===== src/rtl/cp0_register_file.sv =====
// Coprocessor-0 register block: BadVAddr, Count, Compare, Status, Cause and EPC,
// updated from WB-stage commits, producing mfc0 read data, redirect target and interrupt request.
module cp0_register_file #(
  parameter logic [31:0] EXCEPTION_ENTRY = 32'hBFC0_0380,
  parameter int unsigned COUNT_DIVIDER   = 2
) (
  input  logic        clock,
  input  logic        reset,
  input  logic        move_to_cp0,
  input  logic [4:0]  cp0_address_register,
  input  logic [2:0]  cp0_address_select,
  input  logic [31:0] write_data,
  output logic [31:0] read_data,
  input  logic        exception_valid,
  input  logic        eret_flush,
  input  logic [4:0]  exception_code,
  input  logic        in_delay_slot,
  input  logic [31:0] program_count,
  input  logic        is_address_fault,
  input  logic [31:0] badvaddr_value,
  input  logic [5:0]  hardware_interrupt,
  output logic [31:0] redirect_target,
  output logic        interrupt_pending
);

  localparam logic [4:0] ADDR_BADVADDR = 5'd8;
  localparam logic [4:0] ADDR_COUNT    = 5'd9;
  localparam logic [4:0] ADDR_COMPARE  = 5'd11;
  localparam logic [4:0] ADDR_STATUS   = 5'd12;
  localparam logic [4:0] ADDR_CAUSE    = 5'd13;
  localparam logic [4:0] ADDR_EPC      = 5'd14;

  logic [31:0] badvaddr_q, badvaddr_d;
  logic [31:0] count_q, count_d;
  logic [31:0] compare_q, compare_d;
  logic [31:0] epc_q, epc_d;
  logic [7:0]  im_q, im_d;
  logic        exl_q, exl_d;
  logic        ie_q, ie_d;
  logic        bd_q, bd_d;
  logic        ti_q, ti_d;
  logic [5:0]  hw_q;
  logic [1:0]  ip_sw_q, ip_sw_d;
  logic [4:0]  exccode_q, exccode_d;
  logic        tick_q, tick_d;

  logic [31:0] status;
  logic [31:0] cause;
  logic        count_inc;
  logic        select_ok;

  assign status    = {9'b0, 1'b1, 6'b0, im_q, 6'b0, exl_q, ie_q};
  assign cause     = {bd_q, ti_q, 14'b0, hw_q[5] | ti_q, hw_q[4:0], ip_sw_q, 1'b0, exccode_q, 2'b00};
  assign count_inc = (COUNT_DIVIDER == 1) ? 1'b1 : tick_q;
  assign select_ok = (cp0_address_select == 3'd0);

  always_comb begin
    read_data = '0;
    if (select_ok) begin
      case (cp0_address_register)
        ADDR_BADVADDR: read_data = badvaddr_q;
        ADDR_COUNT:    read_data = count_q;
        ADDR_COMPARE:  read_data = compare_q;
        ADDR_STATUS:   read_data = status;
        ADDR_CAUSE:    read_data = cause;
        ADDR_EPC:      read_data = epc_q;
        default:       read_data = '0;
      endcase
    end
  end

  // Redirect is held at zero while reset is asserted so an in-flight exception is dropped.
  always_comb begin
    redirect_target = '0;
    if (!reset) begin
      if (exception_valid)  redirect_target = EXCEPTION_ENTRY;
      else if (eret_flush)  redirect_target = epc_q;
    end
  end

  assign interrupt_pending = ie_q & ~exl_q & (|(cause[15:8] & im_q));

  always_comb begin
    badvaddr_d = badvaddr_q;
    count_d    = count_inc ? count_q + 32'd1 : count_q;
    compare_d  = compare_q;
    epc_d      = epc_q;
    im_d       = im_q;
    exl_d      = exl_q;
    ie_d       = ie_q;
    bd_d       = bd_q;
    ti_d       = ti_q;
    ip_sw_d    = ip_sw_q;
    exccode_d  = exccode_q;
    tick_d     = ~tick_q;

    if ((count_q == compare_q) && (compare_q != 32'd0)) ti_d = 1'b1;

    // Exception wins over eret, which wins over mtc0; nested exceptions keep EPC/BD.
    if (exception_valid) begin
      exl_d     = 1'b1;
      exccode_d = exception_code;
      if (!exl_q) begin
        epc_d = in_delay_slot ? program_count - 32'd4 : program_count;
        bd_d  = in_delay_slot;
      end
      if (is_address_fault) badvaddr_d = badvaddr_value;
    end else if (eret_flush) begin
      exl_d = 1'b0;
    end else if (move_to_cp0 && select_ok) begin
      case (cp0_address_register)
        ADDR_COUNT:   count_d = write_data;
        ADDR_COMPARE: begin
          compare_d = write_data;
          ti_d      = 1'b0;
        end
        ADDR_STATUS: begin
          im_d  = write_data[15:8];
          exl_d = write_data[1];
          ie_d  = write_data[0];
        end
        ADDR_CAUSE:   ip_sw_d = write_data[9:8];
        ADDR_EPC:     epc_d   = write_data;
        default: ;
      endcase
    end
  end

  always_ff @(posedge clock or posedge reset) begin
    if (reset) begin
      badvaddr_q <= '0;
      count_q    <= '0;
      compare_q  <= '0;
      epc_q      <= '0;
      im_q       <= '0;
      exl_q      <= 1'b0;
      ie_q       <= 1'b0;
      bd_q       <= 1'b0;
      ti_q       <= 1'b0;
      hw_q       <= '0;
      ip_sw_q    <= '0;
      exccode_q  <= '0;
      tick_q     <= 1'b0;
    end else begin
      badvaddr_q <= badvaddr_d;
      count_q    <= count_d;
      compare_q  <= compare_d;
      epc_q      <= epc_d;
      im_q       <= im_d;
      exl_q      <= exl_d;
      ie_q       <= ie_d;
      bd_q       <= bd_d;
      ti_q       <= ti_d;
      hw_q       <= hardware_interrupt;
      ip_sw_q    <= ip_sw_d;
      exccode_q  <= exccode_d;
      tick_q     <= tick_d;
    end
  end

endmodule

===== config.mk =====
export PLATFORM = asap7
export DESIGN_NAME = cp0_register_file
export DESIGN_NICKNAME = d
export VERILOG_FILES = /design/src/rtl/cp0_register_file.sv
export SDC_FILE = /design/constraint.sdc
export NUM_CORES = 1
export LEC_CHECK = 0
export BUFFER_PORTS_ARGS = -buffer_cell BUFx4_ASAP7_75t_R
export CORE_MARGIN = 1
export CORE_UTILIZATION = 45
export CORNER = BC
export DETAILED_ROUTE_END_ITERATION = 10
export GPL_TIMING_DRIVEN = 0
export HOLD_SLACK_MARGIN = 3.0
export PLACE_DENSITY = 0.7
export REMOVE_ABC_BUFFERS = 1
export SLEW_MARGIN = 10
export SYNTH_ARGS = -nofsm -noshare
export SYNTH_HDL_FRONTEND = slang
export SYNTH_SLANG_ARGS = --single-unit

===== constraint.sdc =====
# times in ps, capacitances in fF
create_clock -name clock -period 280 [get_ports clock]
set_input_delay 14 -clock clock [delete_from_list [all_inputs] [get_ports clock]]
set_output_delay 14 -clock clock [all_outputs]
set_load 1 [all_outputs]

==> results of run 1 <==
power by group through the flow:
stage	Combinational [mW]	Sequential [mW]	Clock, mW
3_5_place_dp	0.442	0.885	0
2_1_floorplan	0.295	0.879	0
6_report	0.625	0.859	0.802
3_3_place_gp	0.433	0.898	0
5_1_grt	0.648	0.864	0.830
4_1_cts	0.578	0.860	0.807
synth_stat cells, types with 6 or more instances:
cell type / count / share of area, %
AO22x1: 6 / 0.56
OA21x2: 113 / 8.3
OR2x2: 12 / 0.75
XNOR2x2: 15 / 1.7
AO221x1: 10 / 1.0
OR3x1: 42 / 2.6
XOR2x2: 46 / 5.3
OR4x1: 31 / 2.3
INVx1: 40 / 1.3
OAI22x1: 45 / 4.7
AND4x1: 6 / 0.44
AND2x2: 21 / 1.3
NAND2x1: 101 / 6.3
BUFx2: 63 / 3.3
NOR2x1: 39 / 2.4
AO21x1: 60 / 3.8
OA22x2: 24 / 2.5
OA211x2: 19 / 1.6
AND3x1: 35 / 2.2
OAI21x1: 31 / 2.6
DFFASRHQNx1: 154 / 42
how the worst max path moves through the flow:
stage	slack, ps	from	to	depth (start not counted)
after floorplan	-87	cp0_address_register[0]	compare_q[0]	5
after global placement	-191	cp0_address_register[1]	compare_q[19]	6
after detailed placement	-34	cp0_address_select[1]	count_q[31]	7
after CTS	0.5	count_q[8]	count_q[31]	6
after global routing	-0.6	count_q[8]	count_q[31]	6
final	3	exl_q	epc_q[16]	7
repair_timing:
action,CTS,global route
endpoints found under the setup margin,10,2
cloned,0,0
pin swaps,0,2
endpoints found under the hold margin,213,49
hold buffers,283,88
setup buffers,8,8
resized for setup,3,0
layer usage:
| layer | track usage [%] | part of all wire [%] | routed length, um |
|---|---|---|---|
| M7 | 0 | 0 | 0 |
| M6 | 0 | 0.024 | 1 |
| M5 | 3.85 | 3.6 | 150 |
| M4 | 2.96 | 12 | 502 |
| M3 | 26.0 | 50 | 2080 |
| M2 | 30.4 | 35 | 1470 |
layout make-up:
type / count / area [um2] / area share [%]
Tie cell: 154 / 6.74 / 3.34
Tap cell: 128 / 3.73 / 1.85
Multi-Input combinational cell: 690 / 74.9 / 37.2
Inverter: 40 / 1.78 / 0.883
Clock inverter: 8 / 0.700 / 0.347
Sequential cell: 154 / 58.4 / 29.0
Clock buffer: 23 / 4.49 / 2.23
Timing Repair Buffer: 585 / 50.8 / 25.2
through the flow:
| stage | instances | total power, mW |
|---|---|---|
| 2_1_floorplan | 1038 | 1.17 |
| 3_3_place_gp | 1352 | 1.33 |
| 3_5_place_dp | 1364 | 1.33 |
| 4_1_cts | 1686 | 2.25 |
| 5_1_grt | 1782 | 2.34 |
| 6_report | 1782 | 2.29 |
worst min-delay path, cell delays in order:
cell and delay, ps:
BUFx4 38, NAND2x1 9, AO22x1 14
registers in the layout, indices dropped and copies added, names as in the netlist:
name        flops
im_q            8
compare_q      32
ti_q            1
count_q        32
ie_q            1
epc_q          32
ip_sw_q         2
hw_q            6
exl_q           1
bd_q            1
badvaddr_q     32
exccode_q       5
count_inc       1
kinds of logic after synthesis:
family	count (synthesis)	share of synthesized area [%]
compound gates	320	26.2
xor+xnor	62	7.13
buf+inv	105	4.71
flops	154	41.8
other cells	1	0.0313
simple gates	308	20.2
==> results.py, run 1 <==
metrics = {
    "detailed_routing": {
        "firstDrtPassIters": 4,
        "drc": 0,
        "wl_per_cell_um": 2.36,
        "avgViaCountPerCell": 7.11,
        "drt_iter0_drc": 296,
        "drtAntennaViolNets": 0,
        "postRouteWirelength_um": 4200,
        "vias": 12676,
    },
    "die": {
        "die_y_um": 19.6,
        "ioPinCount": 187,
        "die_w_um": 19.6,
        "start_util_pct": 46.1,
        "dieArea_um2": 385,
        "coreArea_um2": 303,
        "core.rowCount": 64,
    },
    "worst_setup_path": {
        "critPathRequiredTime_ps": 330,
        "cp_common_cell": "AO21x1",
        "crit_arrival_ps": 327,
        "rr_endpoint": "epc_q[16]",
        "path_cells": "AND2x2, AO21x1, BUFx10, AND3x1, AO21x1, AO21x1, BUFx2",
        "slowest_delay_ps": 62,
        "r2r_cells": 7,
        "reg2reg_from": "exl_q",
        "ff2ff_setup_slack_ps": 3,
        "end_kind": "flip-flop",
        "crit_path_start_kind": "flip-flop",
        "critical-path-slowest-cell": "AO21x1",
        "cp_max_fo": 15,
        "path_buf_inv": 2,
        "crit_family": "compound AO/OA/AOI/OAI gates",
        "crit_type": "reg2reg",
    },
    "min_path": {
        "min-delay-start": "exception_valid",
        "hold_end": "epc_q[23]",
        "hold_class": "in2reg",
        "hold_depth": 3,
    },
    "layout": {
        "layout_commonest_cell": "BUFx2",
        "post-route-cell-area_um2": 202,
        "final_util_pct": 66.5,
        "n_fill_cell": 1547,
        "nets": 1764,
        "n_antenna_cell": 0,
        "layout_common_cells": "372 x BUFx2, 187 x BUFx4, 154 x DFFASRHQNx1, 154 x TIEHIx1, 113 x OA21x2",
        "layout-drive-gt1-share_pct": 53.7,
        "area_growth_pct": 44.2,
    },
    "clocking": {
        "cts-root-buf": "BUFx4",
        "clkTransAtPathRegs_ps": 12,
        "cts-buffers-inserted": 17,
        "tritoncts": "built",
        "clkSinkCount": 154,
        "clockBufferDepth": 2,
        "clk_latency_ps": 65,
        "cts_htree_levels": 4,
    },
    "pwr": {
        "seqPwrFrac_pct": 37.6,
        "power.switching_mw": 0.676,
        "p_leak_nw": 121,
        "power.density_mw_per_mm2": 11300,
        "power_frac_clock_pct": 35.1,
        "sw_frac_of_total_pct": 29.6,
        "ir_drop_mv": 4.49,
        "p_int_mw": 1.61,
        "pwr-share-comb_pct": 27.3,
    },
    "placed_design": {
        "dpl_worst_slack_ps": -33.8,
        "gp_congestion": 0.584,
        "hpwl_um": 2820,
        "placed_cell_area_um2": 168,
        "port_buffers": 186,
    },
    "synth": {
        "synth_cells": 950,
        "synth_warnings": 1,
        "async_reset_ff_share_pct": 100,
        "avgSynthCellArea_um2": 0.147,
        "synthFlopType": "DFFASRHQNx1",
        "ys_seq_area_share_pct": 41.8,
        "synth_cell_types": 38,
        "synth_area_um2": 140,
        "synth-seq-cells": 154,
    },
    "timing": {
        "worst_slack_ps": 3.11,
        "worstMarginPinSlew_ps": 218,
        "skew_ps": 4.44,
        "report.final.hold_viol_count": 0,
        "holdWs_ps": 4.31,
        "finalSetupViolCount": 0,
        "max_slew_margin_pct": 31.7,
        "timing.final.crit_share_pct": 98.9,
        "tns_ps": 0,
        "max_freq_mhz": 3610,
        "slew_violations": 0,
        "finalCriticalPeriod_ps": 277,
    },
    "global_route": {
        "grt_pass1_vias": 11200,
        "grt_max_degree": 55,
        "grt_pass1_wl_um": 6180,
        "grt_overflow": 0,
        "grtUsageTotal_pct": 12.9,
    },
    "status": {
        "outcome": "finished, final reports clean",
    },
    "job": {
        "cap_violations": 0,
    },
}
(Power assumes the default switching activity.)
==> run 2: changes to the inputs <==
--- a/config.mk
+++ b/config.mk
@@ -6,13 +6,15 @@
 export NUM_CORES = 1
 export LEC_CHECK = 0
 export BUFFER_PORTS_ARGS = -buffer_cell BUFx4_ASAP7_75t_R
+export CELL_PAD_IN_SITES_DETAIL_PLACEMENT = 0
+export CELL_PAD_IN_SITES_GLOBAL_PLACEMENT = 1
 export CORE_MARGIN = 1
-export CORE_UTILIZATION = 45
+export CORE_UTILIZATION = 42
 export CORNER = BC
 export DETAILED_ROUTE_END_ITERATION = 10
 export GPL_TIMING_DRIVEN = 0
 export HOLD_SLACK_MARGIN = 3.0
-export PLACE_DENSITY = 0.7
+export PLACE_DENSITY_LB_ADDON = 0.1
 export REMOVE_ABC_BUFFERS = 1
 export SLEW_MARGIN = 10
 export SYNTH_ARGS = -nofsm -noshare
==> run 2 against run 1 <==
Die area grew 6.4%; clock power decreased by 2.7%; via count up 1.8%; critical path depth fell by 1; critical path type unchanged; largest power group unchanged; routed wire length is 5.3% higher; sequential share of layout area about the same; non-clock buffer count up 3; highest routed layer is now M5.
==> results.py, run 2 (same netlist as run 1, synthesis figures left out) <==
metrics = {
    "pwr": {
        "sw_frac_of_total_pct": 30.3,
        "p_leak_nw": 121,
        "pwr-share-comb_pct": 27.5,
        "p_int_mw": 1.58,
        "seqPwrFrac_pct": 38.0,
        "power.density_mw_per_mm2": 11200,
        "ir_drop_mv": 4.43,
        "power_frac_clock_pct": 34.4,
        "power.switching_mw": 0.686,
    },
    "detailed_routing": {
        "avgViaCountPerCell": 7.20,
        "firstDrtPassIters": 4,
        "wl_per_cell_um": 2.47,
        "drtAntennaViolNets": 0,
        "drt_iter0_drc": 231,
        "vias": 12905,
        "postRouteWirelength_um": 4420,
        "drc": 0,
    },
    "clocking": {
        "clkTransAtPathRegs_ps": 12,
        "tritoncts": "built",
        "cts-root-buf": "BUFx4",
        "clockBufferDepth": 2,
        "cts-buffers-inserted": 17,
        "clkSinkCount": 154,
        "clk_latency_ps": 65,
        "cts_htree_levels": 4,
    },
    "worst_setup_path": {
        "crit_arrival_ps": 324,
        "cp_common_cell": "OR4x2",
        "critical-path-slowest-cell": "DFFASRHQNx1",
        "crit_path_start_kind": "flip-flop",
        "slowest_delay_ps": 54,
        "cp_max_fo": 7,
        "path_buf_inv": 0,
        "cp.depth": 6,
        "r2r_cells": 6,
        "crit_type": "reg2reg",
        "path_cells": "OR5x2, OR4x2, OR4x2, OR4x1, XOR2x2, AO21x2",
        "end_kind": "flip-flop",
        "crit_family": "simple AND/OR/NAND/NOR gates",
        "critPathRequiredTime_ps": 328,
    },
    "placed_design": {
        "hpwl_um": 2900,
        "port_buffers": 186,
        "placed_cell_area_um2": 168,
        "gp_congestion": 0.586,
        "dpl_worst_slack_ps": -35.7,
    },
    "timing": {
        "max_freq_mhz": 3620,
        "finalSetupViolCount": 0,
        "finalCriticalPeriod_ps": 276,
        "timing.final.crit_share_pct": 98.6,
        "slew_violations": 0,
        "max_slew_margin_pct": 30.6,
        "skew_ps": 4.16,
        "report.final.hold_viol_count": 0,
        "worst_slack_ps": 4.03,
        "worstMarginPinSlew_ps": 222,
    },
    "die": {
        "die_w_um": 20.2,
        "ioPinCount": 187,
        "start_util_pct": 42.4,
        "dieArea_um2": 410,
        "die_y_um": 20.2,
        "core.rowCount": 67,
        "coreArea_um2": 329,
    },
    "global_route": {
        "grt_max_degree": 55,
        "grt_pass1_wl_um": 6360,
        "grt_overflow": 0,
        "grtUsageTotal_pct": 12.6,
        "grt_pass1_vias": 11440,
    },
    "min_path": {
        "hold_class": "in2reg",
        "hold_depth": 5,
    },
    "job": {
        "cap_violations": 0,
    },
    "layout": {
        "post-route-cell-area_um2": 202,
        "layout_commonest_cell": "BUFx2",
        "nets": 1768,
        "area_growth_pct": 44.3,
        "n_antenna_cell": 0,
        "layout-drive-gt1-share_pct": 53.8,
        "layout_common_cells": "380 x BUFx2, 187 x BUFx4, 154 x DFFASRHQNx1, 154 x TIEHIx1, 113 x OA21x2",
    },
    "status": {
        "outcome": "finished, final reports clean",
    },
}
run 2: cell types whose count changed in the layout (fill, tap and decap cells not counted):
cell     change
INVx4        +3
BUFx12f      -3
BUFx10       -1
BUFx8        -1
AO21x2       +1
BUFx16f      +1
INVx5        -2
BUFx3        -3
BUFx6f       +2
BUFx2        +8
run 2: through the flow:
stage	std cells	hold WS, ps	power, mW	utilization (%)	setup TNS, ps
5_1_grt	1793	3.01	2.32	61.2	-0.993
3_5_place_dp	1370	20.3	1.33	51.0	-1271
2_1_floorplan	1038	4.03	1.17	-	-6637
4_1_cts	1693	-25.9	2.23	59.0	0
3_3_place_gp	1358	20.3	1.34	50.0	-35156
6_report	1793	5.64	2.26	61.2	0
run 2: cell type report:
| type | count | area (um2) |
|---|---|---|
| Inverter | 40 | 1.78 |
| Fill cell | 1866 | 128 |
| Timing Repair Buffer | 588 | 50.8 |
| Tie cell | 154 | 6.74 |
| Tap cell | 134 | 3.91 |
| Sequential cell | 154 | 58.4 |
| Multi-Input combinational cell | 691 | 75.0 |
| Clock buffer | 23 | 4.23 |
| Clock inverter | 9 | 0.758 |
run 2: per-layer routing:
| metal | wire (um) | part of all wire, % | global-route usage (%) | vias up |
|---|---|---|---|---|
| M1 | - | - | - | 4637 |
| M3 | 2170 | 49 | 25.5 | 899 |
| M7 | 0 | 0 | 0 | - |
| M2 | 1640 | 37 | 29.5 | 7219 |
| M4 | 449 | 10 | 3.05 | 150 |
| M6 | 0 | 0 | 0 | 0 |
| M5 | 158 | 3.6 | 3.80 | 0 |
run 2: final timing paths:
kind	end	slack (ps)	from
max	count_q[31]	4	count_q[5]
min	badvaddr_q[19]	6	badvaddr_value[19]
max reg2reg	count_q[31]	4	count_q[5]
min reg2reg	count_inc	38	count_inc
max in group asynchronous	epc_q[19]	197	reset
min in group asynchronous	badvaddr_q[8]	14	reset
run 2: power groups by stage:
stage               registers [mW]  clock network, mW  logic (mW)
detailed placement           0.887                  0       0.443
global placement             0.901                  0       0.438
finish                       0.862              0.780       0.623
CTS                          0.861              0.785       0.580
floorplan                    0.879                  0       0.295
global route                 0.865              0.810       0.646
run 2: what timing repair did:
action                     4_1_cts  5_1_grt
hold endpoints to repair       258       56
setup endpoints to repair       10        4
cloned                           0        1
pin swaps                        0        1
gates resized for setup          3        0
setup buffers                    7        6
hold buffers                   284       93
run 2: worst reg2reg max path, stage by stage (launching register included):
cell	delay [ps]
DFFASRHQNx1	54
OR5x2	45
OR4x2	44
OR4x2	45
OR4x1	32
XOR2x2	25
AO21x2	14
